### src/rtl/regfile_writeback_if.sv
// Bundle of the writeback front end's bus-side signals: pipeline write, load issue/return,
// hazard queries and the registered regfile write port.
interface regfile_writeback_if;
  logic        pipe_we;
  logic [4:0]  pipe_waddr;
  logic [31:0] pipe_wdata;
  logic        ld_issue_valid;
  logic [4:0]  ld_issue_addr;
  logic        ld_issue_ready;
  logic        ld_ret_valid;
  logic [4:0]  ld_ret_addr;
  logic [31:0] ld_ret_data;
  logic        ld_ret_ready;
  logic [4:0]  rs_query_addr;
  logic [4:0]  rt_query_addr;
  logic [4:0]  rd_query_addr;
  logic        rs_busy;
  logic        rt_busy;
  logic        rd_busy;
  logic        pipe_stall;
  logic        regfile_write_enable;
  logic [4:0]  regfile_write_addr;
  logic [31:0] regfile_write_data;

  modport master (
    output pipe_we, pipe_waddr, pipe_wdata,
    output ld_issue_valid, ld_issue_addr, ld_ret_valid, ld_ret_addr, ld_ret_data,
    output rs_query_addr, rt_query_addr, rd_query_addr,
    input  ld_issue_ready, ld_ret_ready, rs_busy, rt_busy, rd_busy, pipe_stall,
    input  regfile_write_enable, regfile_write_addr, regfile_write_data
  );

  modport slave (
    input  pipe_we, pipe_waddr, pipe_wdata,
    input  ld_issue_valid, ld_issue_addr, ld_ret_valid, ld_ret_addr, ld_ret_data,
    input  rs_query_addr, rt_query_addr, rd_query_addr,
    output ld_issue_ready, ld_ret_ready, rs_busy, rt_busy, rd_busy, pipe_stall,
    output regfile_write_enable, regfile_write_addr, regfile_write_data
  );
endinterface

### src/rtl/regfile_writeback.sv
// Merges pipeline writeback and out-of-order load returns onto the single regfile write port
// and tracks registers with loads in flight. Optional starvation guard: WB_STARVE_GUARD_EN.
module regfile_writeback #(
  parameter int DEPTH = 4
) (
  input  logic               clk,
  input  logic               rst,
  regfile_writeback_if.slave bus
);
  localparam int AW = $clog2(DEPTH);
  localparam int CW = AW + 1;
  localparam logic [CW-1:0] DEPTH_C = CW'(DEPTH);
  localparam logic [AW:0]   PTR_ONE = (AW + 1)'(1);
  localparam logic [CW-1:0] CNT_ONE = CW'(1);

  logic [31:0]   sb_q;
  logic [31:0]   sb_d;
  logic [CW-1:0] cnt_q;
  logic [CW-1:0] cnt_d;
  logic [AW:0]   wr_ptr_q;
  logic [AW:0]   rd_ptr_q;
  logic [4:0]    addr_mem [DEPTH];
  logic [31:0]   data_mem [DEPTH];
  logic          we_q;
  logic [4:0]    waddr_q;
  logic [31:0]   wdata_q;

  logic          fifo_empty;
  logic          fifo_full;
  logic          issue_ready;
  logic          issue_fire;
  logic          ret_push;
  logic          pop;
  logic [4:0]    head_addr;
  logic [31:0]   head_data;

  assign fifo_empty  = (wr_ptr_q == rd_ptr_q);
  assign fifo_full   = (wr_ptr_q[AW] != rd_ptr_q[AW]) &&
                       (wr_ptr_q[AW-1:0] == rd_ptr_q[AW-1:0]);
  assign head_addr   = addr_mem[rd_ptr_q[AW-1:0]];
  assign head_data   = data_mem[rd_ptr_q[AW-1:0]];

  assign issue_ready = (cnt_q < DEPTH_C);
  assign issue_fire  = bus.ld_issue_valid && issue_ready && (bus.ld_issue_addr != 5'd0);
  // Returns to r0 are acknowledged but never enter the FIFO.
  assign ret_push    = bus.ld_ret_valid && !fifo_full && (bus.ld_ret_addr != 5'd0);
  assign pop         = !bus.pipe_we && !fifo_empty;

  assign bus.ld_issue_ready = issue_ready;
  assign bus.ld_ret_ready   = !fifo_full;
  assign bus.rs_busy        = sb_q[bus.rs_query_addr];
  assign bus.rt_busy        = sb_q[bus.rt_query_addr];
  assign bus.rd_busy        = sb_q[bus.rd_query_addr];

  assign bus.regfile_write_enable = we_q;
  assign bus.regfile_write_addr   = waddr_q;
  assign bus.regfile_write_data   = wdata_q;

  // Set beats clear when an issue and a pop hit the same register in one cycle.
  assign sb_d[0] = 1'b0;
  generate
    for (genvar gi = 1; gi < 32; gi++) begin : g_sb
      assign sb_d[gi] = (issue_fire && (bus.ld_issue_addr == 5'(gi))) ||
                        (sb_q[gi] && !(pop && (head_addr == 5'(gi))));
    end
  endgenerate

  always_comb begin
    cnt_d = cnt_q;
    if (issue_fire && !pop) begin
      cnt_d = cnt_q + CNT_ONE;
    end else if (!issue_fire && pop) begin
      cnt_d = cnt_q - CNT_ONE;
    end
  end

  always_ff @(posedge clk) begin
    if (ret_push) begin
      addr_mem[wr_ptr_q[AW-1:0]] <= bus.ld_ret_addr;
      data_mem[wr_ptr_q[AW-1:0]] <= bus.ld_ret_data;
    end
  end

  always_ff @(posedge clk or negedge rst) begin
    if (!rst) begin
      sb_q     <= '0;
      cnt_q    <= '0;
      wr_ptr_q <= '0;
      rd_ptr_q <= '0;
      we_q     <= 1'b0;
      waddr_q  <= '0;
      wdata_q  <= '0;
    end else begin
      sb_q  <= sb_d;
      cnt_q <= cnt_d;
      if (ret_push) wr_ptr_q <= wr_ptr_q + PTR_ONE;
      if (pop)      rd_ptr_q <= rd_ptr_q + PTR_ONE;
      if (bus.pipe_we) begin
        we_q    <= (bus.pipe_waddr != 5'd0);
        waddr_q <= bus.pipe_waddr;
        wdata_q <= bus.pipe_wdata;
      end else if (pop) begin
        we_q    <= (head_addr != 5'd0);
        waddr_q <= head_addr;
        wdata_q <= head_data;
      end else begin
        we_q    <= 1'b0;
      end
    end
  end

`ifdef WB_STARVE_GUARD_EN
  logic [2:0] starve_q;

  always_ff @(posedge clk or negedge rst) begin
    if (!rst) begin
      starve_q <= '0;
    end else if (pop) begin
      starve_q <= '0;
    end else if (bus.pipe_we && !fifo_empty && (starve_q != 3'd7)) begin
      starve_q <= starve_q + 3'd1;
    end
  end

  assign bus.pipe_stall = (starve_q == 3'd7);
`else
  assign bus.pipe_stall = 1'b0;
`endif

endmodule

### src/flat_wrapper.sv
// flat-port wrapper written by rule: the top's interface ports become plain ports
module regfile_writeback_flat 
#(
  parameter int DEPTH = 4
)
  (clk, rst, bus_pipe_we, bus_pipe_waddr, bus_pipe_wdata, bus_ld_issue_valid, bus_ld_issue_addr, bus_ld_ret_valid, bus_ld_ret_addr, bus_ld_ret_data, bus_rs_query_addr, bus_rt_query_addr, bus_rd_query_addr, bus_ld_issue_ready, bus_ld_ret_ready, bus_rs_busy, bus_rt_busy, bus_rd_busy, bus_pipe_stall, bus_regfile_write_enable, bus_regfile_write_addr, bus_regfile_write_data);
  regfile_writeback_if bus_i ();
  input  logic clk;
  input  logic rst;
  input wire logic [$bits(bus_i.pipe_we)-1:0] bus_pipe_we;
  input wire logic [$bits(bus_i.pipe_waddr)-1:0] bus_pipe_waddr;
  input wire logic [$bits(bus_i.pipe_wdata)-1:0] bus_pipe_wdata;
  input wire logic [$bits(bus_i.ld_issue_valid)-1:0] bus_ld_issue_valid;
  input wire logic [$bits(bus_i.ld_issue_addr)-1:0] bus_ld_issue_addr;
  input wire logic [$bits(bus_i.ld_ret_valid)-1:0] bus_ld_ret_valid;
  input wire logic [$bits(bus_i.ld_ret_addr)-1:0] bus_ld_ret_addr;
  input wire logic [$bits(bus_i.ld_ret_data)-1:0] bus_ld_ret_data;
  input wire logic [$bits(bus_i.rs_query_addr)-1:0] bus_rs_query_addr;
  input wire logic [$bits(bus_i.rt_query_addr)-1:0] bus_rt_query_addr;
  input wire logic [$bits(bus_i.rd_query_addr)-1:0] bus_rd_query_addr;
  output wire logic [$bits(bus_i.ld_issue_ready)-1:0] bus_ld_issue_ready;
  output wire logic [$bits(bus_i.ld_ret_ready)-1:0] bus_ld_ret_ready;
  output wire logic [$bits(bus_i.rs_busy)-1:0] bus_rs_busy;
  output wire logic [$bits(bus_i.rt_busy)-1:0] bus_rt_busy;
  output wire logic [$bits(bus_i.rd_busy)-1:0] bus_rd_busy;
  output wire logic [$bits(bus_i.pipe_stall)-1:0] bus_pipe_stall;
  output wire logic [$bits(bus_i.regfile_write_enable)-1:0] bus_regfile_write_enable;
  output wire logic [$bits(bus_i.regfile_write_addr)-1:0] bus_regfile_write_addr;
  output wire logic [$bits(bus_i.regfile_write_data)-1:0] bus_regfile_write_data;
  assign bus_i.pipe_we = bus_pipe_we;
  assign bus_i.pipe_waddr = bus_pipe_waddr;
  assign bus_i.pipe_wdata = bus_pipe_wdata;
  assign bus_i.ld_issue_valid = bus_ld_issue_valid;
  assign bus_i.ld_issue_addr = bus_ld_issue_addr;
  assign bus_i.ld_ret_valid = bus_ld_ret_valid;
  assign bus_i.ld_ret_addr = bus_ld_ret_addr;
  assign bus_i.ld_ret_data = bus_ld_ret_data;
  assign bus_i.rs_query_addr = bus_rs_query_addr;
  assign bus_i.rt_query_addr = bus_rt_query_addr;
  assign bus_i.rd_query_addr = bus_rd_query_addr;
  assign bus_ld_issue_ready = bus_i.ld_issue_ready;
  assign bus_ld_ret_ready = bus_i.ld_ret_ready;
  assign bus_rs_busy = bus_i.rs_busy;
  assign bus_rt_busy = bus_i.rt_busy;
  assign bus_rd_busy = bus_i.rd_busy;
  assign bus_pipe_stall = bus_i.pipe_stall;
  assign bus_regfile_write_enable = bus_i.regfile_write_enable;
  assign bus_regfile_write_addr = bus_i.regfile_write_addr;
  assign bus_regfile_write_data = bus_i.regfile_write_data;
  regfile_writeback #(.DEPTH(DEPTH)) u_core (.clk(clk), .rst(rst), .bus(bus_i));
endmodule
### config.mk
export PLATFORM = ihp-sg13g2
export DESIGN_NAME = regfile_writeback_flat
export DESIGN_NICKNAME = d
export VERILOG_FILES = /design/src/rtl/regfile_writeback_if.sv /design/src/rtl/regfile_writeback.sv /design/src/flat_wrapper.sv
export SDC_FILE = /design/constraint.sdc
export NUM_CORES = 1
export LEC_CHECK = 0
export BUFFER_PORTS_ARGS = -buffer_cell sg13g2_buf_1
export CELL_PAD_IN_SITES_DETAIL_PLACEMENT = 1
export CELL_PAD_IN_SITES_GLOBAL_PLACEMENT = 2
export CORE_MARGIN = 17
export CORE_UTILIZATION = 44
export CTS_CLUSTER_DIAMETER = 50
export DETAILED_ROUTE_END_ITERATION = 8
export HOLD_SLACK_MARGIN = 0.02
export PLACE_DENSITY_LB_ADDON = 0.1
export REMOVE_ABC_BUFFERS = 1
export SYNTH_ARGS = -nofsm -noshare
export SYNTH_HDL_FRONTEND = slang
export SYNTH_SLANG_ARGS = --single-unit
### constraint.sdc
create_clock -name clk -period 1.9 [get_ports clk]
set_clock_uncertainty 0.2 [all_clocks]
set_input_delay 0.095 -clock clk [delete_from_list [all_inputs] [get_ports clk]]
set_output_delay 0.095 -clock clk [all_outputs]
set_load 0.05 [all_outputs]
### ihp-sg13g2_excerpts/config.mk
# From ihp-sg13g2/config.mk (excerpt)
# A value set with ?= is a default, which the design's own settings replace.
export DONT_USE_CELLS += \
sg13g2_lgcp_1 \
sg13g2_sighold \
sg13g2_slgcp_1 \
sg13g2_dfrbp_2
export IO_PLACER_V ?= Metal2
export IO_PLACER_H ?= Metal3
export MIN_ROUTING_LAYER    ?= Metal2
export MAX_ROUTING_LAYER    ?= Metal5
### ihp-sg13g2_excerpts/tech.lef
# From ihp-sg13g2/lef/sg13g2_tech.lef (excerpt)
LAYER Metal2
  TYPE ROUTING ;
  DIRECTION VERTICAL ;
  PITCH 0.48 ;
  WIDTH 0.20 ;
END Metal2
LAYER Metal3
  TYPE ROUTING ;
  DIRECTION HORIZONTAL ;
  PITCH 0.42 ;
  WIDTH 0.20 ;
END Metal3
LAYER Metal4
  TYPE ROUTING ;
  DIRECTION VERTICAL ;
  PITCH 0.48 ;
  WIDTH 0.20 ;
END Metal4
LAYER Metal5
  TYPE ROUTING ;
  DIRECTION HORIZONTAL ;
  PITCH 0.42 ;
  WIDTH 0.20 ;
END Metal5
# From ihp-sg13g2/lef/sg13g2_stdcell.lef (excerpt)
SITE CoreSite
  CLASS CORE ;
  SIZE 0.48 BY 3.78 ;
END CoreSite
### ihp-sg13g2_excerpts/setRC.tcl
# From ihp-sg13g2/setRC.tcl (excerpt)
# kohm/um and pF/um, for estimates until the routed wires are extracted.
set_layer_rc -layer Metal2 -resistance 2.53519E-03 -capacitance 1.69121E-04
set_layer_rc -layer Metal3 -resistance 1.54329E-03 -capacitance 1.82832E-04
set_layer_rc -layer Metal4 -resistance 6.31424E-04 -capacitance 1.66454E-04
set_layer_rc -layer Metal5 -resistance 6.84051E-04 -capacitance 8.57431E-05
set_wire_rc -signal -resistance 2.07259E-03 -capacitance 1.73072E-04
set_wire_rc -clock -resistance 2.48603E-03 -capacitance 1.44812E-04
### ihp-sg13g2_excerpts/cells.lib
/* Parts of the Liberty data used for synthesis and timing (excerpt, values as in the source).
   Cells: for some kinds of gate, the type with the most instances after synthesis (run 1). Some
   cells of the worst setup path after synthesis (run 1) are included. Delay tables are given for
   some arcs of that path. Other cells, attributes and tables are omitted. */
/* ihp-sg13g2/lib/sg13g2_stdcell_typ_1p20V_25C.lib */
library (sg13g2_stdcell_typ_1p20V_25C) {
  delay_model : table_lookup;
  capacitive_load_unit (1,pf);
  leakage_power_unit : "1pW";
  time_unit : "1ns";
  voltage_unit : "1V";
  nom_temperature : 25;
  nom_voltage : 1.2;
  operating_conditions (sg13g2_stdcell_typ_1p20V_25C) {
    process : 1;
    temperature : 25;
    voltage : 1.2;
  }
  lu_table_template (TIMING_DELAY_7x7ds1) {
    variable_1 : input_net_transition;
    variable_2 : total_output_net_capacitance;
  }
  cell (sg13g2_dfrbpq_1) {
    area : 48.9888;
    cell_leakage_power : 510.516;
    pin (Q) {
      direction : "output";
      function : "IQ";
    }
    pin (CLK) {
      direction : "input";
      capacitance : 0.00276968;
    }
    pin (D) {
      direction : "input";
      capacitance : 0.00141962;
    }
    pin (RESET_B) {
      direction : "input";
      capacitance : 0.00508666;
    }
    ff (IQ,IQN) {
      clear : "RESET_B'";
      clocked_on : "CLK";
      next_state : "D";
    }
  }
  cell (sg13g2_mux2_1) {
    area : 18.144;
    cell_leakage_power : 246.339;
    pin (X) {
      direction : "output";
      function : "(!S*A0)+(S*A1)";
      timing () {
        related_pin : "A1";
        timing_sense : positive_unate;
        timing_type : combinational;
        cell_fall (TIMING_DELAY_7x7ds1) {
          index_1 ("0.0186, 0.0966, 0.174, 0.3294, 0.6408, 1.263, 2.5074");
          index_2 ("0.001, 0.0234, 0.039, 0.0648, 0.108, 0.18, 0.3");
          values ( \
            "0.0969935, 0.171768, 0.209285, 0.267736, 0.364094, 0.52397, 0.790293", \
            "0.128675, 0.204437, 0.242149, 0.300674, 0.397011, 0.557194, 0.823168", \
            "0.152699, 0.230586, 0.268573, 0.327502, 0.423945, 0.58401, 0.850178", \
            "0.188545, 0.271794, 0.310339, 0.370033, 0.467021, 0.627078, 0.893433", \
            "0.239042, 0.332715, 0.372456, 0.432614, 0.529993, 0.690466, 0.957403", \
            "0.306832, 0.41617, 0.459313, 0.521213, 0.618894, 0.779639, 1.04617", \
            "0.400154, 0.532625, 0.581955, 0.649399, 0.748703, 0.910653, 1.17651" \
          );
        }
      }
    }
    pin (A0) {
      direction : "input";
      capacitance : 0.00278055;
    }
    pin (A1) {
      direction : "input";
      capacitance : 0.00288461;
    }
    pin (S) {
      direction : "input";
      capacitance : 0.00505031;
    }
  }
  cell (sg13g2_nand2b_1) {
    area : 9.072;
    pin (Y) {
      direction : "output";
      function : "!(!A_N*B)";
      timing () {
        related_pin : "A_N";
        timing_sense : positive_unate;
        timing_type : combinational;
        cell_rise (TIMING_DELAY_7x7ds1) {
          index_1 ("0.0186, 0.0966, 0.174, 0.3294, 0.6408, 1.263, 2.5074");
          index_2 ("0.001, 0.0234, 0.039, 0.0648, 0.108, 0.18, 0.3");
          values ( \
            "0.0520899, 0.117563, 0.161084, 0.23316, 0.35317, 0.5536, 0.887144", \
            "0.0854411, 0.151485, 0.195193, 0.267197, 0.387421, 0.587662, 0.921631", \
            "0.106475, 0.173123, 0.216762, 0.288729, 0.409, 0.609352, 0.943071", \
            "0.136113, 0.205001, 0.248552, 0.320037, 0.440378, 0.640785, 0.97438", \
            "0.176159, 0.251246, 0.294552, 0.365985, 0.48575, 0.68581, 1.01954", \
            "0.230913, 0.318409, 0.361631, 0.432675, 0.552261, 0.75204, 1.08467", \
            "0.301708, 0.409804, 0.456663, 0.529058, 0.649462, 0.848381, 1.18183" \
          );
        }
      }
    }
    pin (A_N) {
      direction : "input";
      capacitance : 0.00224218;
    }
    pin (B) {
      direction : "input";
      capacitance : 0.00302537;
    }
  }
  cell (sg13g2_nor3_1) {
    area : 9.072;
    pin (Y) {
      direction : "output";
      function : "!(A+B+C)";
      timing () {
        related_pin : "C";
        timing_sense : negative_unate;
        timing_type : combinational;
        cell_rise (TIMING_DELAY_7x7ds1) {
          index_1 ("0.0186, 0.0966, 0.174, 0.3294, 0.6408, 1.263, 2.5074");
          index_2 ("0.001, 0.0234, 0.039, 0.0648, 0.108, 0.18, 0.3");
          values ( \
            "0.05497, 0.255903, 0.392517, 0.618077, 0.995398, 1.62475, 2.67217", \
            "0.079928, 0.28532, 0.42247, 0.648649, 1.02742, 1.6559, 2.70405", \
            "0.0963977, 0.315647, 0.452484, 0.678887, 1.0568, 1.68655, 2.73439", \
            "0.11943, 0.375461, 0.516709, 0.74326, 1.12112, 1.75048, 2.79877", \
            "0.152682, 0.473243, 0.633798, 0.873176, 1.25466, 1.88333, 2.93113", \
            "0.200094, 0.611651, 0.809913, 1.09075, 1.50509, 2.14683, 3.19143", \
            "0.268871, 0.802406, 1.05985, 1.41127, 1.91209, 2.6306, 3.7215" \
          );
        }
      }
    }
    pin (A) {
      direction : "input";
      capacitance : 0.00301098;
    }
    pin (B) {
      direction : "input";
      capacitance : 0.00302226;
    }
    pin (C) {
      direction : "input";
      capacitance : 0.00289876;
    }
  }
  cell (sg13g2_o21ai_1) {
    area : 9.072;
    cell_leakage_power : 126.64;
    pin (Y) {
      direction : "output";
      function : "!((A1+A2)*B1)";
    }
    pin (A1) {
      direction : "input";
      capacitance : 0.00337155;
    }
    pin (A2) {
      direction : "input";
      capacitance : 0.0033406;
    }
    pin (B1) {
      direction : "input";
      capacitance : 0.00320963;
    }
  }
}
; ---- The excerpt's cells in the synthesized netlist (run 1)
[synth_cells_by_type]
columns = lib_cell, count, total_area_um2
row1 = mux2_1, 233, 4227.6
row2 = dfrbpq_1, 226, 11071.5
row3 = o21ai_1, 71, 644.1
row4 = nand2b_1, 16, 145.2
row5 = nor3_1, 7, 63.5
row6 = types not in the excerpt (28), 227, 4205.7
row7 = total, 780, 20357.5

; ---- Slew, load and delay along the worst setup path after synthesis (run 1)
; Ideal clock, no wire load.
[synth_launch]
path_kind = input to output
input_arrival_ns = 0.0950
[synth_arcs]
columns = lib_cell, arc, edges, in_slew_ns, fanout, output_load_pF, cell_delay_ns, out_arrival_ns
row1 = buf_2, A -> X, rise -> rise, 0.0000, 9, 0.0686, 0.1476, 0.2426
row2 = mux4_1, S0 -> X, rise -> rise, 0.1481, 1, 0.0023, 0.1825, 0.4252
row3 = nand2b_1, A_N -> Y, rise -> rise, 0.0356, 1, 0.0033, 0.0661, 0.4913
row4 = o21ai_1, B1 -> Y, rise -> fall, 0.0305, 1, 0.0028, 0.0417, 0.5330
row5 = mux2_1, A1 -> X, fall -> fall, 0.0393, 1, 0.0028, 0.1115, 0.6445
row6 = nor3_1, C -> Y, fall -> rise, 0.0352, 1, 0.0500, 0.4951, 1.1396
[synth_path_end]
t_arrival_ns = 1.1396
required_ns = 1.6050
slack_ns = 0.4654

==> results of run 1 <==
-- layer usage --
layer / routed length, µm / part of all wire
Metal4: 191 / 0.0047
Metal3: 18500 / 0.46
Metal2: 22000 / 0.54
Metal5: 0 / 0
-- placed cells by master, fill, tap and decap left out, types with 3 or more instances in the layout --
| cell | instances |
|---|---|
| sg13g2_nor2_1 | 8 |
| sg13g2_mux2_1 | 233 |
| sg13g2_tiehi | 148 |
| sg13g2_nor2b_1 | 12 |
| sg13g2_buf_16 | 44 |
| sg13g2_nand2b_1 | 16 |
| sg13g2_and2_1 | 3 |
| sg13g2_nand3b_1 | 3 |
| sg13g2_nand2_1 | 10 |
| sg13g2_mux4_1 | 57 |
| sg13g2_o21ai_1 | 71 |
| sg13g2_a221oi_1 | 4 |
| sg13g2_or2_1 | 5 |
| sg13g2_a22oi_1 | 3 |
| sg13g2_xnor2_1 | 5 |
| sg13g2_nand3_1 | 8 |
| sg13g2_buf_8 | 16 |
| sg13g2_buf_4 | 7 |
| sg13g2_xor2_1 | 7 |
| sg13g2_buf_1 | 185 |
| sg13g2_nor3_1 | 7 |
| sg13g2_dlygate4sd3_1 | 86 |
| sg13g2_or4_1 | 6 |
| sg13g2_buf_2 | 19 |
| sg13g2_nand4_1 | 7 |
| sg13g2_a21oi_1 | 3 |
| sg13g2_inv_4 | 6 |
| sg13g2_inv_1 | 12 |
| sg13g2_inv_2 | 9 |
| sg13g2_dfrbpq_1 | 226 |
| sg13g2_nor2_2 | 3 |
-- registers in the layout, summed over array words and instances (netlist names) --
name	count
u_core.data_mem	128
u_core.wr_ptr_q	3
u_core.bus.regfile_write_addr	5
u_core.bus.regfile_write_data	32
u_core.cnt_q	3
u_core.bus.regfile_write_enable	1
u_core.sb_q	31
u_core.addr_mem	20
u_core.rd_ptr_q	3
-- cells by family after synthesis --
logic type,after synthesis
buf+inv,74
flops,226
compound gates,82
other cells,2
simple gates,94
mux,290
xor+xnor,12
-- what timing repair did --
action / CTS / global route
hold endpoints to repair: 225 / 0
endpoints found under the setup margin: 0 / 13
hold buffers: 86 / 0
gates resized for setup: 0 / 1
-- per-stage QoR --
| stage | util | power [µW] | std cells |
|---|---|---|---|
| after CTS | 0.572 | 23400 | 1237 |
| after floorplan | - | 16000 | 860 |
| after detailed placement | 0.488 | 17700 | 1075 |
| after global routing | 0.572 | 24300 | 1237 |
| after global placement | 0.488 | 17600 | 1075 |
| final | 0.572 | 23300 | 1237 |
-- worst paths after layout --
kind                       cells past startpoint  slack (ns)                                            end
max                                            6        0.15                u_core.data_mem[2][6]$_DFFE_PP_
min                                            1        0.09                 u_core.rd_ptr_q[2]$_DFFE_PN0P_
max reg2reg                                    6        0.15                u_core.data_mem[2][6]$_DFFE_PP_
min reg2reg                                    1        0.09                 u_core.rd_ptr_q[2]$_DFFE_PN0P_
max in group asynchronous                      4        0.67  u_core.bus.regfile_write_data[30]$_DFFE_PN0P_
min in group asynchronous                      2        0.33  u_core.bus.regfile_write_data[23]$_DFFE_PN0P_
-- power by group --
| group | switching (µW) | total [µW] | internal, µW |
|---|---|---|---|
| sequential | 922 | 10600 | 9690 |
| clock | 1730 | 5600 | 3870 |
| combinational | 3170 | 7070 | 3900 |
| total | 5820 | 23300 | 17500 |
-- worst max-delay path: stages, from the launching register on --
cell and delay [ns]:
sg13g2_dfrbpq_1 0.25, sg13g2_xor2_1 0.22, sg13g2_nor2_2 0.08, sg13g2_a21oi_2 0.14, sg13g2_and2_1 0.31, sg13g2_buf_2 0.24, sg13g2_mux2_1 0.19
-- cell type report --
| type | instances | area [µm²] |
|---|---|---|
| clock inverters | 20 | 158 |
| flip-flops and latches | 226 | 11100 |
| repair buffers | 301 | 3120 |
| inverters | 7 | 38.1 |
| clock buffers | 56 | 2280 |
| tie cells | 149 | 1080 |
| multi-input cells | 478 | 8250 |
| fillers | 2595 | 19400 |
==> flow_summary.toml, run 1 <==
[place]
place.gp.congestion = 0.524
dpl_worst_slack_ns = 0.119
placement.cell_area_mm2 = 0.0221
detailed_place_hpwl_um = 30100
port_buffers = 141

[synthesis]
synthCells = 780
synth_simple_gate_area_share = 0.0440
synth.largest_area_cell = "sg13g2_dfrbpq_1"
synth-xor-area-share = 0.00856
synth.lib_cells_used.distinct = 33
synth-main-ff-cell = "sg13g2_dfrbpq_1"
yosys-top-cells-count = "233 x sg13g2_mux2_1, 226 x sg13g2_dfrbpq_1, 71 x sg13g2_o21ai_1"
yosys-top-cells-area = "sg13g2_dfrbpq_1 54%, sg13g2_mux2_1 21%, sg13g2_mux4_1 11%"
synthesis.area_mm2 = 0.0204
proportion_of_synthesized_chip_area_in_sequential_cells = 0.544
yosys.cell_count.top_type = "sg13g2_mux2_1"
synthDominantCellAreaShare = 0.544
yosys_warnings = 1
dominant_combinational_cell_family_by_area_after_synthesis = "multiplexers"
postSynthAreaPerCell_um2 = 26.1
synth.mux.area_fraction = 0.314
synth-compound-area-share = 0.0381
synth.ff_latch_count = 226

[floorplanning]
die_height_um = 249
floorplan.io_pins = 143
tapcell.inserted = 0
x_dimension_of_the_die_um = 249
initial_core_util = 0.448
fp-row-count = 56
die_area_mm2 = 0.0621
core-area_mm2 = 0.0454

[route]
drtIter0Drc = 261
drt_drc_violations_left = 0
drt-vias-per-instance = 5.90
avgRoutedWirePerCell_um = 32.9
postRouteWirelength_um = 40700
detail_route.first_pass.iterations = 4
count_of_antenna_violating_nets_left_after_detailed_routing = 0
vias = 7298

[power_and_ir_drop]
power_density_mw_per_mm2 = 896
ir_drop_mv = 15.9
leakage_uw = 1.33

[global_routing]
grtUsagemetal4 = 0
grt_first_pass_wirelength_um = 62900
globalRoute.totalOverflow = 0
number_of_global_route_vias_before_repair = 8376
grt_start_max_net_pins = 9
groute.layer.metal2.usage = 0.213
initial_antenna_violation_count = 0
grt.metal3_usage = 0.144
grt.busiest_layer = "Metal2"
track_usage = 0.0877

[timing]
drv_fanout = 0
min_period_ns = 1.75
layout_worst_path_cycle_share = 0.921
final-max-slew-violation-count = 0
unrepaired_setup_endpoints_after_global_routing = "no"
worst_slew_pin_slew_ns = 0.391
final.setup.worst_slack_ns = 0.150
final.hold.worst_slack_ns = 0.0918
relative_max_transition_margin = 0.844
final_setup_violation_count = 0
timing.fmax_mhz = 571
finalHoldViolations = 0
setup_tns_ns = 0

[hold_path]
hold_path_class = "reg -> reg"
worstHoldStart = "u_core.rd_ptr_q[2]$_DFFE_PN0P_"

[setup_path]
reg2reg_from = "u_core.wr_ptr_q[0]$_DFFE_PN0P_"
crit_path_end_kind = "flop"
cp-start-kind = "flop"
cp.arrival_ns = 1.73
worstPathRequired_ns = 1.88
crit_start = "u_core.wr_ptr_q[0]$_DFFE_PN0P_"
critical_path_class = "reg -> reg"
worstPathMaxFanout = 8

[final_layout]
num_antenna_cells = 0
final_area_mm2 = 0.0260
area_delta_synth_final_pct = 27.7
finish.net_count = 1309
drive_gt1_frac = 0.0857

[clock_tree]
worstSkewPairLatency_ns = 0.31
clock_tree.root_cell = "sg13g2_buf_8"
ctsHtreeMaxLevel = 3
clkSlewWorstSetupHoldPaths_ns = 0.03
number_of_clock_sinks = 226
max-clock-path-buffers = 3
cts_buffer_count = 47
cts_tree = "done"
postCtsSetupRepairBufs = 0

[job]
max-cap-violations = 0

[status]
run_status = "finished, final reports clean"
(Power assumes the default switching activity.)
==> inputs of run 2 (changes only) <==
Settings changed: ABC_AREA from default to 1, CORE_UTILIZATION 44 to 39.
==> flow_summary.toml, run 2 <==
[floorplanning]
core-area_mm2 = 0.0521
x_dimension_of_the_die_um = 264
floorplan.io_pins = 143
fp-row-count = 60
die_height_um = 264
die_area_mm2 = 0.0699
initial_core_util = 0.397
tapcell.inserted = 0

[final_layout]
finish.net_count = 1875
most_common_cell_after_layout_fill_and_taps_aside = "sg13g2_o21ai_1"
multi_input_comb_area_mm2 = 0.00773
final_area_mm2 = 0.0266
fillCellCount = 3556
layout.core_utilization = 0.510
num_antenna_cells = 0
regArea_mm2 = 0.0111
number_of_flip_flops_in_the_largest_register = 128
area_delta_synth_final_pct = 28.4
drive_gt1_frac = 0.0639
final_cell_mix = "304 x sg13g2_o21ai_1, 263 x sg13g2_buf_1, 234 x sg13g2_nand2_1"

[synthesis]
yosys-top-cells-area = "sg13g2_dfrbpq_1 54%, sg13g2_o21ai_1 13%, sg13g2_nand2_1 8.2%"
yosys.cell_count.top_type = "sg13g2_o21ai_1"
yosys-top-cells-count = "304 x sg13g2_o21ai_1, 234 x sg13g2_nand2_1, 226 x sg13g2_dfrbpq_1"
synth.ff_latch_count = 226
synthesis.area_mm2 = 0.0207
proportion_of_synthesized_chip_area_in_sequential_cells = 0.535
synthDominantCellAreaShare = 0.535
synth.lib_cells_used.distinct = 32
synthCells = 1286
synth-main-ff-cell = "sg13g2_dfrbpq_1"
postSynthAreaPerCell_um2 = 16.1
synth.largest_area_cell = "sg13g2_dfrbpq_1"
yosys_warnings = 1

[timing]
final_setup_violation_count = 0
final-max-slew-violation-count = 0
worst_slew_pin_slew_ns = 0.312
min_period_ns = 1.83
relative_max_transition_margin = 0.876
unrepaired_setup_endpoints_after_global_routing = "no"
layout_worst_path_cycle_share = 0.963
timing.fmax_mhz = 546
finalHoldViolations = 0
drv_fanout = 0

[clock_tree]
max-clock-path-buffers = 3
ctsHtreeMaxLevel = 3
worstSkewPairLatency_ns = 0.30
number_of_clock_sinks = 226
clock_tree.root_cell = "sg13g2_buf_8"
clkSlewWorstSetupHoldPaths_ns = 0.02
cts_tree = "done"
cts_buffer_count = 49

[route]
postRouteWirelength_um = 49300
top_layer_in_use = "Metal4"
drtIter0Drc = 442
drt-vias-per-instance = 5.64
avgRoutedWirePerCell_um = 27.4
routedLengthmetal2_um = 26500
drt_drc_violations_left = 0
detail_route.first_pass.iterations = 5
metal3WireLength_um = 22300
vias = 10200
wl_metal4_um = 430
count_of_antenna_violating_nets_left_after_detailed_routing = 0

[global_routing]
number_of_global_route_vias_before_repair = 11100
grt_first_pass_wirelength_um = 76300
track_usage = 0.0925
initial_antenna_violation_count = 0
globalRoute.totalOverflow = 0
grt_start_max_net_pins = 9

[power_and_ir_drop]
leakage_uw = 1.60
netSwitchingPower_uw = 6410
power.clock.fraction = 0.251
swShare = 0.296
share_seq_of_total_power = 0.479
ir_drop_mv = 14.1
power_density_mw_per_mm2 = 815
power.share.combinational = 0.270
intPower_uw = 15200
post-layout-total-power_uw = 21700

[setup_path]
crit_path_frequent_cell = "sg13g2_dlygate4sd3_1"
worstPathMaxFanout = 6
reg2reg_from = "u_core.rd_ptr_q[1]$_DFFE_PN0P_"
rr_endpoint = "u_core.bus.regfile_write_data[6]$_DFFE_PN0P_"
max_stage_delay_ns = 0.44
worstPathCellList = "dlygate4sd3_1 -> buf_1 -> inv_1 -> nand2_1 -> nor2_1 -> a21oi_2 -> inv_2 -> nor3_2 -> dlygate4sd3_1 -> nand3_1 -> o21ai_1"
cpMaxStageDelayCell = "sg13g2_dlygate4sd3_1"
worstPathRequired_ns = 1.87
reg2reg_slack_ns = 0.16
crit_start = "bus_ld_issue_addr[0]"
worst-r2r-cell-count = 9
cp.arrival_ns = 1.80
cp-start-kind = "input port"
crit_path_end_kind = "flop"
critical_path_class = "in -> reg"

[job]
max-cap-violations = 0

[hold_path]
hold_path_class = "reg -> reg"
worstHoldStart = "u_core.data_mem[0][15]$_DFFE_PP_"
worstHoldEndpoint = "u_core.data_mem[0][15]$_DFFE_PP_"
hold-path-cell-count = 2

[place]
place.gp.congestion = 0.520
detailed_place_hpwl_um = 38000
placement.cell_area_mm2 = 0.0228
port_buffers = 141

[status]
run_status = "finished, final reports clean"
-- run 2: changes by cell type after synthesis, sizes merged, moves of 11 or more --
| cell | before | now |
|---|---|---|
| a21o | 0 | 18 |
| a21oi | 4 | 69 |
| a221oi | 4 | 20 |
| a22oi | 3 | 33 |
| buf | 67 | 86 |
| inv | 7 | 120 |
| mux2 | 233 | 13 |
| mux4 | 57 | 0 |
| nand2 | 10 | 239 |
| nand2b | 16 | 27 |
| nand3 | 8 | 62 |
| nor2 | 11 | 28 |
| o21ai | 71 | 304 |
-- run 2: metal layers --
metal	up-vias	track usage
Metal1	5387	-
Metal2	4687	0.222
Metal3	81	0.154
Metal4	0	0.000493
Metal5	-	0
-- run 2: per-stage QoR --
step / TNS [ns] / worst slack, ns / cells / hold slack (ns)
2_1_floorplan: -260.95 / -1.52 / 1347 / -0.0236
3_3_place_gp: 0 / 0.188 / 1634 / 0.0751
3_5_place_dp: 0 / 0.131 / 1634 / 0.0794
4_1_cts: 0 / 0.0529 / 1797 / 0.0867
5_1_grt: 0 / 0.000919 / 1801 / 0.103
6_report: 0 / 0.0700 / 1801 / 0.0858
-- run 2: cell families (layout without fill, tap and decap cells) --
group / Yosys count / count (layout) / synth area share
compound gates: 444 / 444 / 0.206
xor+xnor: 9 / 9 / 0.00632
buf+inv: 206 / 574 / 0.0910
flops: 226 / 226 / 0.535
mux: 13 / 13 / 0.0114
other cells: 2 / 149 / 0.000702
simple gates: 386 / 386 / 0.149
-- run 2: worst max-delay path by stage --
stage                                      end  slack, ns
5_1_grt              u_core.sb_q[10]$_DFF_PN0_     0.0009
4_1_cts              u_core.sb_q[26]$_DFF_PN0_       0.05
3_5_place_dp       u_core.cnt_q[2]$_DFFE_PN0P_       0.13
3_3_place_gp   u_core.data_mem[1][5]$_DFFE_PP_       0.19
6_report             u_core.sb_q[26]$_DFF_PN0_       0.07
2_1_floorplan  u_core.addr_mem[3][0]$_DFFE_PP_      -1.52
-- run 2: critical path: cells and delay by family --
family	cells	cell delay, ns
AOI/OAI and AO/OA	2	0.22
and+or+nand+nor	4	0.40
buffers and inverters	5	1.09
-- run 2: what timing repair did --
item                                    in CTS  in global routing
resized for setup                            0                  4
setup buffers                                0                  4
endpoints found under the setup margin       0                 20
hold endpoints to repair                   224                  0
hold buffers                                87                  0
-- run 2: power by group through the flow --
stage          Clock [µW]  Combinational (µW)  Sequential (µW)
2_1_floorplan           0                3130            10800
3_3_place_gp            0                5570            10400
3_5_place_dp            0                5710            10400
4_1_cts              5500                5850            10400
5_1_grt              5690                6540            10600
6_report             5430                5850            10400
-- run 2: area by class of cell --
cell class                 instances  area share
clock inverter                    20     0.00519
multi-input combinational        852       0.291
timing repair buffer             378       0.138
clock buffer                      56      0.0833
sequential                       226       0.417
tie                              149      0.0407
inverter                         120      0.0252
==> inputs of run 3 (changes only) <==
Settings changed: CELL_PAD_IN_SITES_DETAIL_PLACEMENT 1 to default, CELL_PAD_IN_SITES_GLOBAL_PLACEMENT 2 to default, CORE_UTILIZATION 39 to 55, PLACE_DENSITY from default to 0.78, PLACE_DENSITY_LB_ADDON 0.1 to default.
==> flow_summary.toml, run 3 (same netlist as run 2, synthesis figures left out) <==
[final_layout]
number_of_flip_flops_in_the_largest_register = 128
final_cell_mix = "304 x sg13g2_o21ai_1, 259 x sg13g2_buf_1, 234 x sg13g2_nand2_1"
num_antenna_cells = 0
area_delta_synth_final_pct = 24.6
final_area_mm2 = 0.0258
finish.net_count = 1848
most_common_cell_after_layout_fill_and_taps_aside = "sg13g2_o21ai_1"
drive_gt1_frac = 0.0483

[setup_path]
worstPathCellList = "dlygate4sd3_1 -> buf_1 -> inv_1 -> nand2_1 -> nor2_1 -> a21oi_2 -> inv_2 -> nor3_2 -> dlygate4sd3_1 -> nand3_1 -> o21ai_1"
cp.arrival_ns = 1.80
worstPathRequired_ns = 1.86
crit_path_frequent_cell = "sg13g2_dlygate4sd3_1"
crit_path_end_kind = "flop"
max_stage_delay_ns = 0.43
cp-start-kind = "input port"
critical_path_class = "in -> reg"
cpMaxStageDelayCell = "sg13g2_dlygate4sd3_1"
worstPathMaxFanout = 6

[route]
drtIter0Drc = 941
routedLengthmetal2_um = 23400
postRouteWirelength_um = 46300
drt-vias-per-instance = 6.11
wl_metal4_um = 3100
count_of_antenna_violating_nets_left_after_detailed_routing = 0
metal3WireLength_um = 19800
drt_drc_violations_left = 0
vias = 10800
avgRoutedWirePerCell_um = 26.3
detail_route.first_pass.iterations = 5

[power_and_ir_drop]
netSwitchingPower_uw = 6190
swShare = 0.301
power_density_mw_per_mm2 = 798
share_seq_of_total_power = 0.506
power.clock.fraction = 0.216
intPower_uw = 14400
ir_drop_mv = 39.2
power.share.combinational = 0.278
leakage_uw = 0.857

[clock_tree]
clock_tree.root_cell = "sg13g2_buf_8"
max-clock-path-buffers = 3
worstSkewPairLatency_ns = 0.29
ctsHtreeMaxLevel = 3
cts_buffer_count = 41
cts_tree = "done"
clkSlewWorstSetupHoldPaths_ns = 0.02
number_of_clock_sinks = 226

[place]
placement.cell_area_mm2 = 0.0226
place.gp.congestion = 0.547
dpl_worst_slack_ns = 0.114
port_buffers = 141
detailed_place_hpwl_um = 34100

[timing]
final-max-slew-violation-count = 0
timing.fmax_mhz = 543
unrepaired_setup_endpoints_after_global_routing = "yes"
min_period_ns = 1.84
finalHoldViolations = 0
worst_slew_pin_slew_ns = 0.262
final.hold.worst_slack_ns = 0.0426
final_setup_violation_count = 0
drv_fanout = 0
final.setup.worst_slack_ns = 0.0598
relative_max_transition_margin = 0.895
layout_worst_path_cycle_share = 0.969

[status]
run_status = "finished, final reports clean"

[global_routing]
initial_antenna_violation_count = 0
globalRoute.totalOverflow = 0
grt_start_max_net_pins = 9
number_of_global_route_vias_before_repair = 10500
track_usage = 0.117
grt_first_pass_wirelength_um = 71700

[floorplanning]
x_dimension_of_the_die_um = 228
initial_core_util = 0.566
floorplan.io_pins = 143
core-area_mm2 = 0.0366
fp-row-count = 50
tapcell.inserted = 0
die_height_um = 228
die_area_mm2 = 0.0520

[job]
max-cap-violations = 0

[hold_path]
hold_path_class = "in -> reg"
-- run 3: changes by cell type in the layout (fill, tap and decap cells not counted), moves of 2 or more --
cell,previous run,this run
sg13g2_dlygate4sd3_1,87,82
sg13g2_buf_8,18,11
sg13g2_buf_16,41,33
sg13g2_nor2_1,20,22
sg13g2_nor2_2,8,6
sg13g2_inv_2,10,6
sg13g2_inv_1,125,120
sg13g2_buf_2,17,15
sg13g2_buf_4,8,2
sg13g2_buf_1,263,259
-- run 3: timing repair --
item	in CTS	in global routing
endpoints found under the setup margin	0	27
setup buffers	0	1
hold buffers	83	0
gates resized for setup	0	4
hold endpoints to repair	219	0
-- run 3: worst paths after layout --
check                      cells past startpoint                                       endpoint                            start  slack, ns
max                                           11                      u_core.sb_q[25]$_DFF_PN0_             bus_ld_issue_addr[2]       0.06
min                                            3                       u_core.sb_q[2]$_DFF_PN0_             bus_ld_issue_addr[4]       0.04
max reg2reg                                    8  u_core.bus.regfile_write_data[24]$_DFFE_PN0P_   u_core.rd_ptr_q[0]$_DFFE_PN0P_       0.12
min reg2reg                                    2                u_core.data_mem[2][8]$_DFFE_PP_  u_core.data_mem[2][8]$_DFFE_PP_       0.09
max in group asynchronous                      3  u_core.bus.regfile_write_data[27]$_DFFE_PN0P_                              rst       0.94
min in group asynchronous                      2                      u_core.sb_q[11]$_DFF_PN0_                              rst       0.12
-- run 3: routing by layer --
layer | GRT usage | part of all wire | vias up
Metal5 | 0 | 0.00022 | -
Metal4 | 0.00554 | 0.067 | 4
Metal3 | 0.177 | 0.43 | 476
Metal2 | 0.297 | 0.51 | 4960
Metal1 | - | - | 5315
-- run 3: worst max-delay path, delay by kind of cell --
family                 cells  cell delay, ns
buffers and inverters      5            1.09
and+or+nand+nor            4            0.37
AOI/OAI and AO/OA          2            0.24
-- run 3: layout make-up --
class | count | area [µm²]
fill | 1684 | 10800
multi-input combinational | 852 | 7720
clock buffer | 44 | 1760
sequential | 226 | 11100
clock inverter | 10 | 68.9
tie | 149 | 1080
timing repair buffer | 359 | 3400
inverter | 120 | 671
-- run 3: through the flow --
| stage | utilization | TNS (ns) | cells | power, µW |
|---|---|---|---|---|
| floorplan | - | -260.95 | 1347 | 13900 |
| global placement | 0.618 | 0 | 1624 | 15600 |
| detailed placement | 0.618 | 0 | 1624 | 15900 |
| CTS | 0.705 | 0 | 1761 | 20500 |
| global route | 0.705 | -0.00447 | 1760 | 21500 |
| finish | 0.705 | 0 | 1760 | 20600 |
-- run 3: power groups by stage --
stage / logic, µW / registers, µW / clock network (µW)
2_1_floorplan: 3130 / 10800 / 0
3_3_place_gp: 5270 / 10400 / 0
3_5_place_dp: 5440 / 10400 / 0
4_1_cts: 5610 / 10400 / 4460
5_1_grt: 6280 / 10600 / 4630
6_report: 5710 / 10400 / 4440
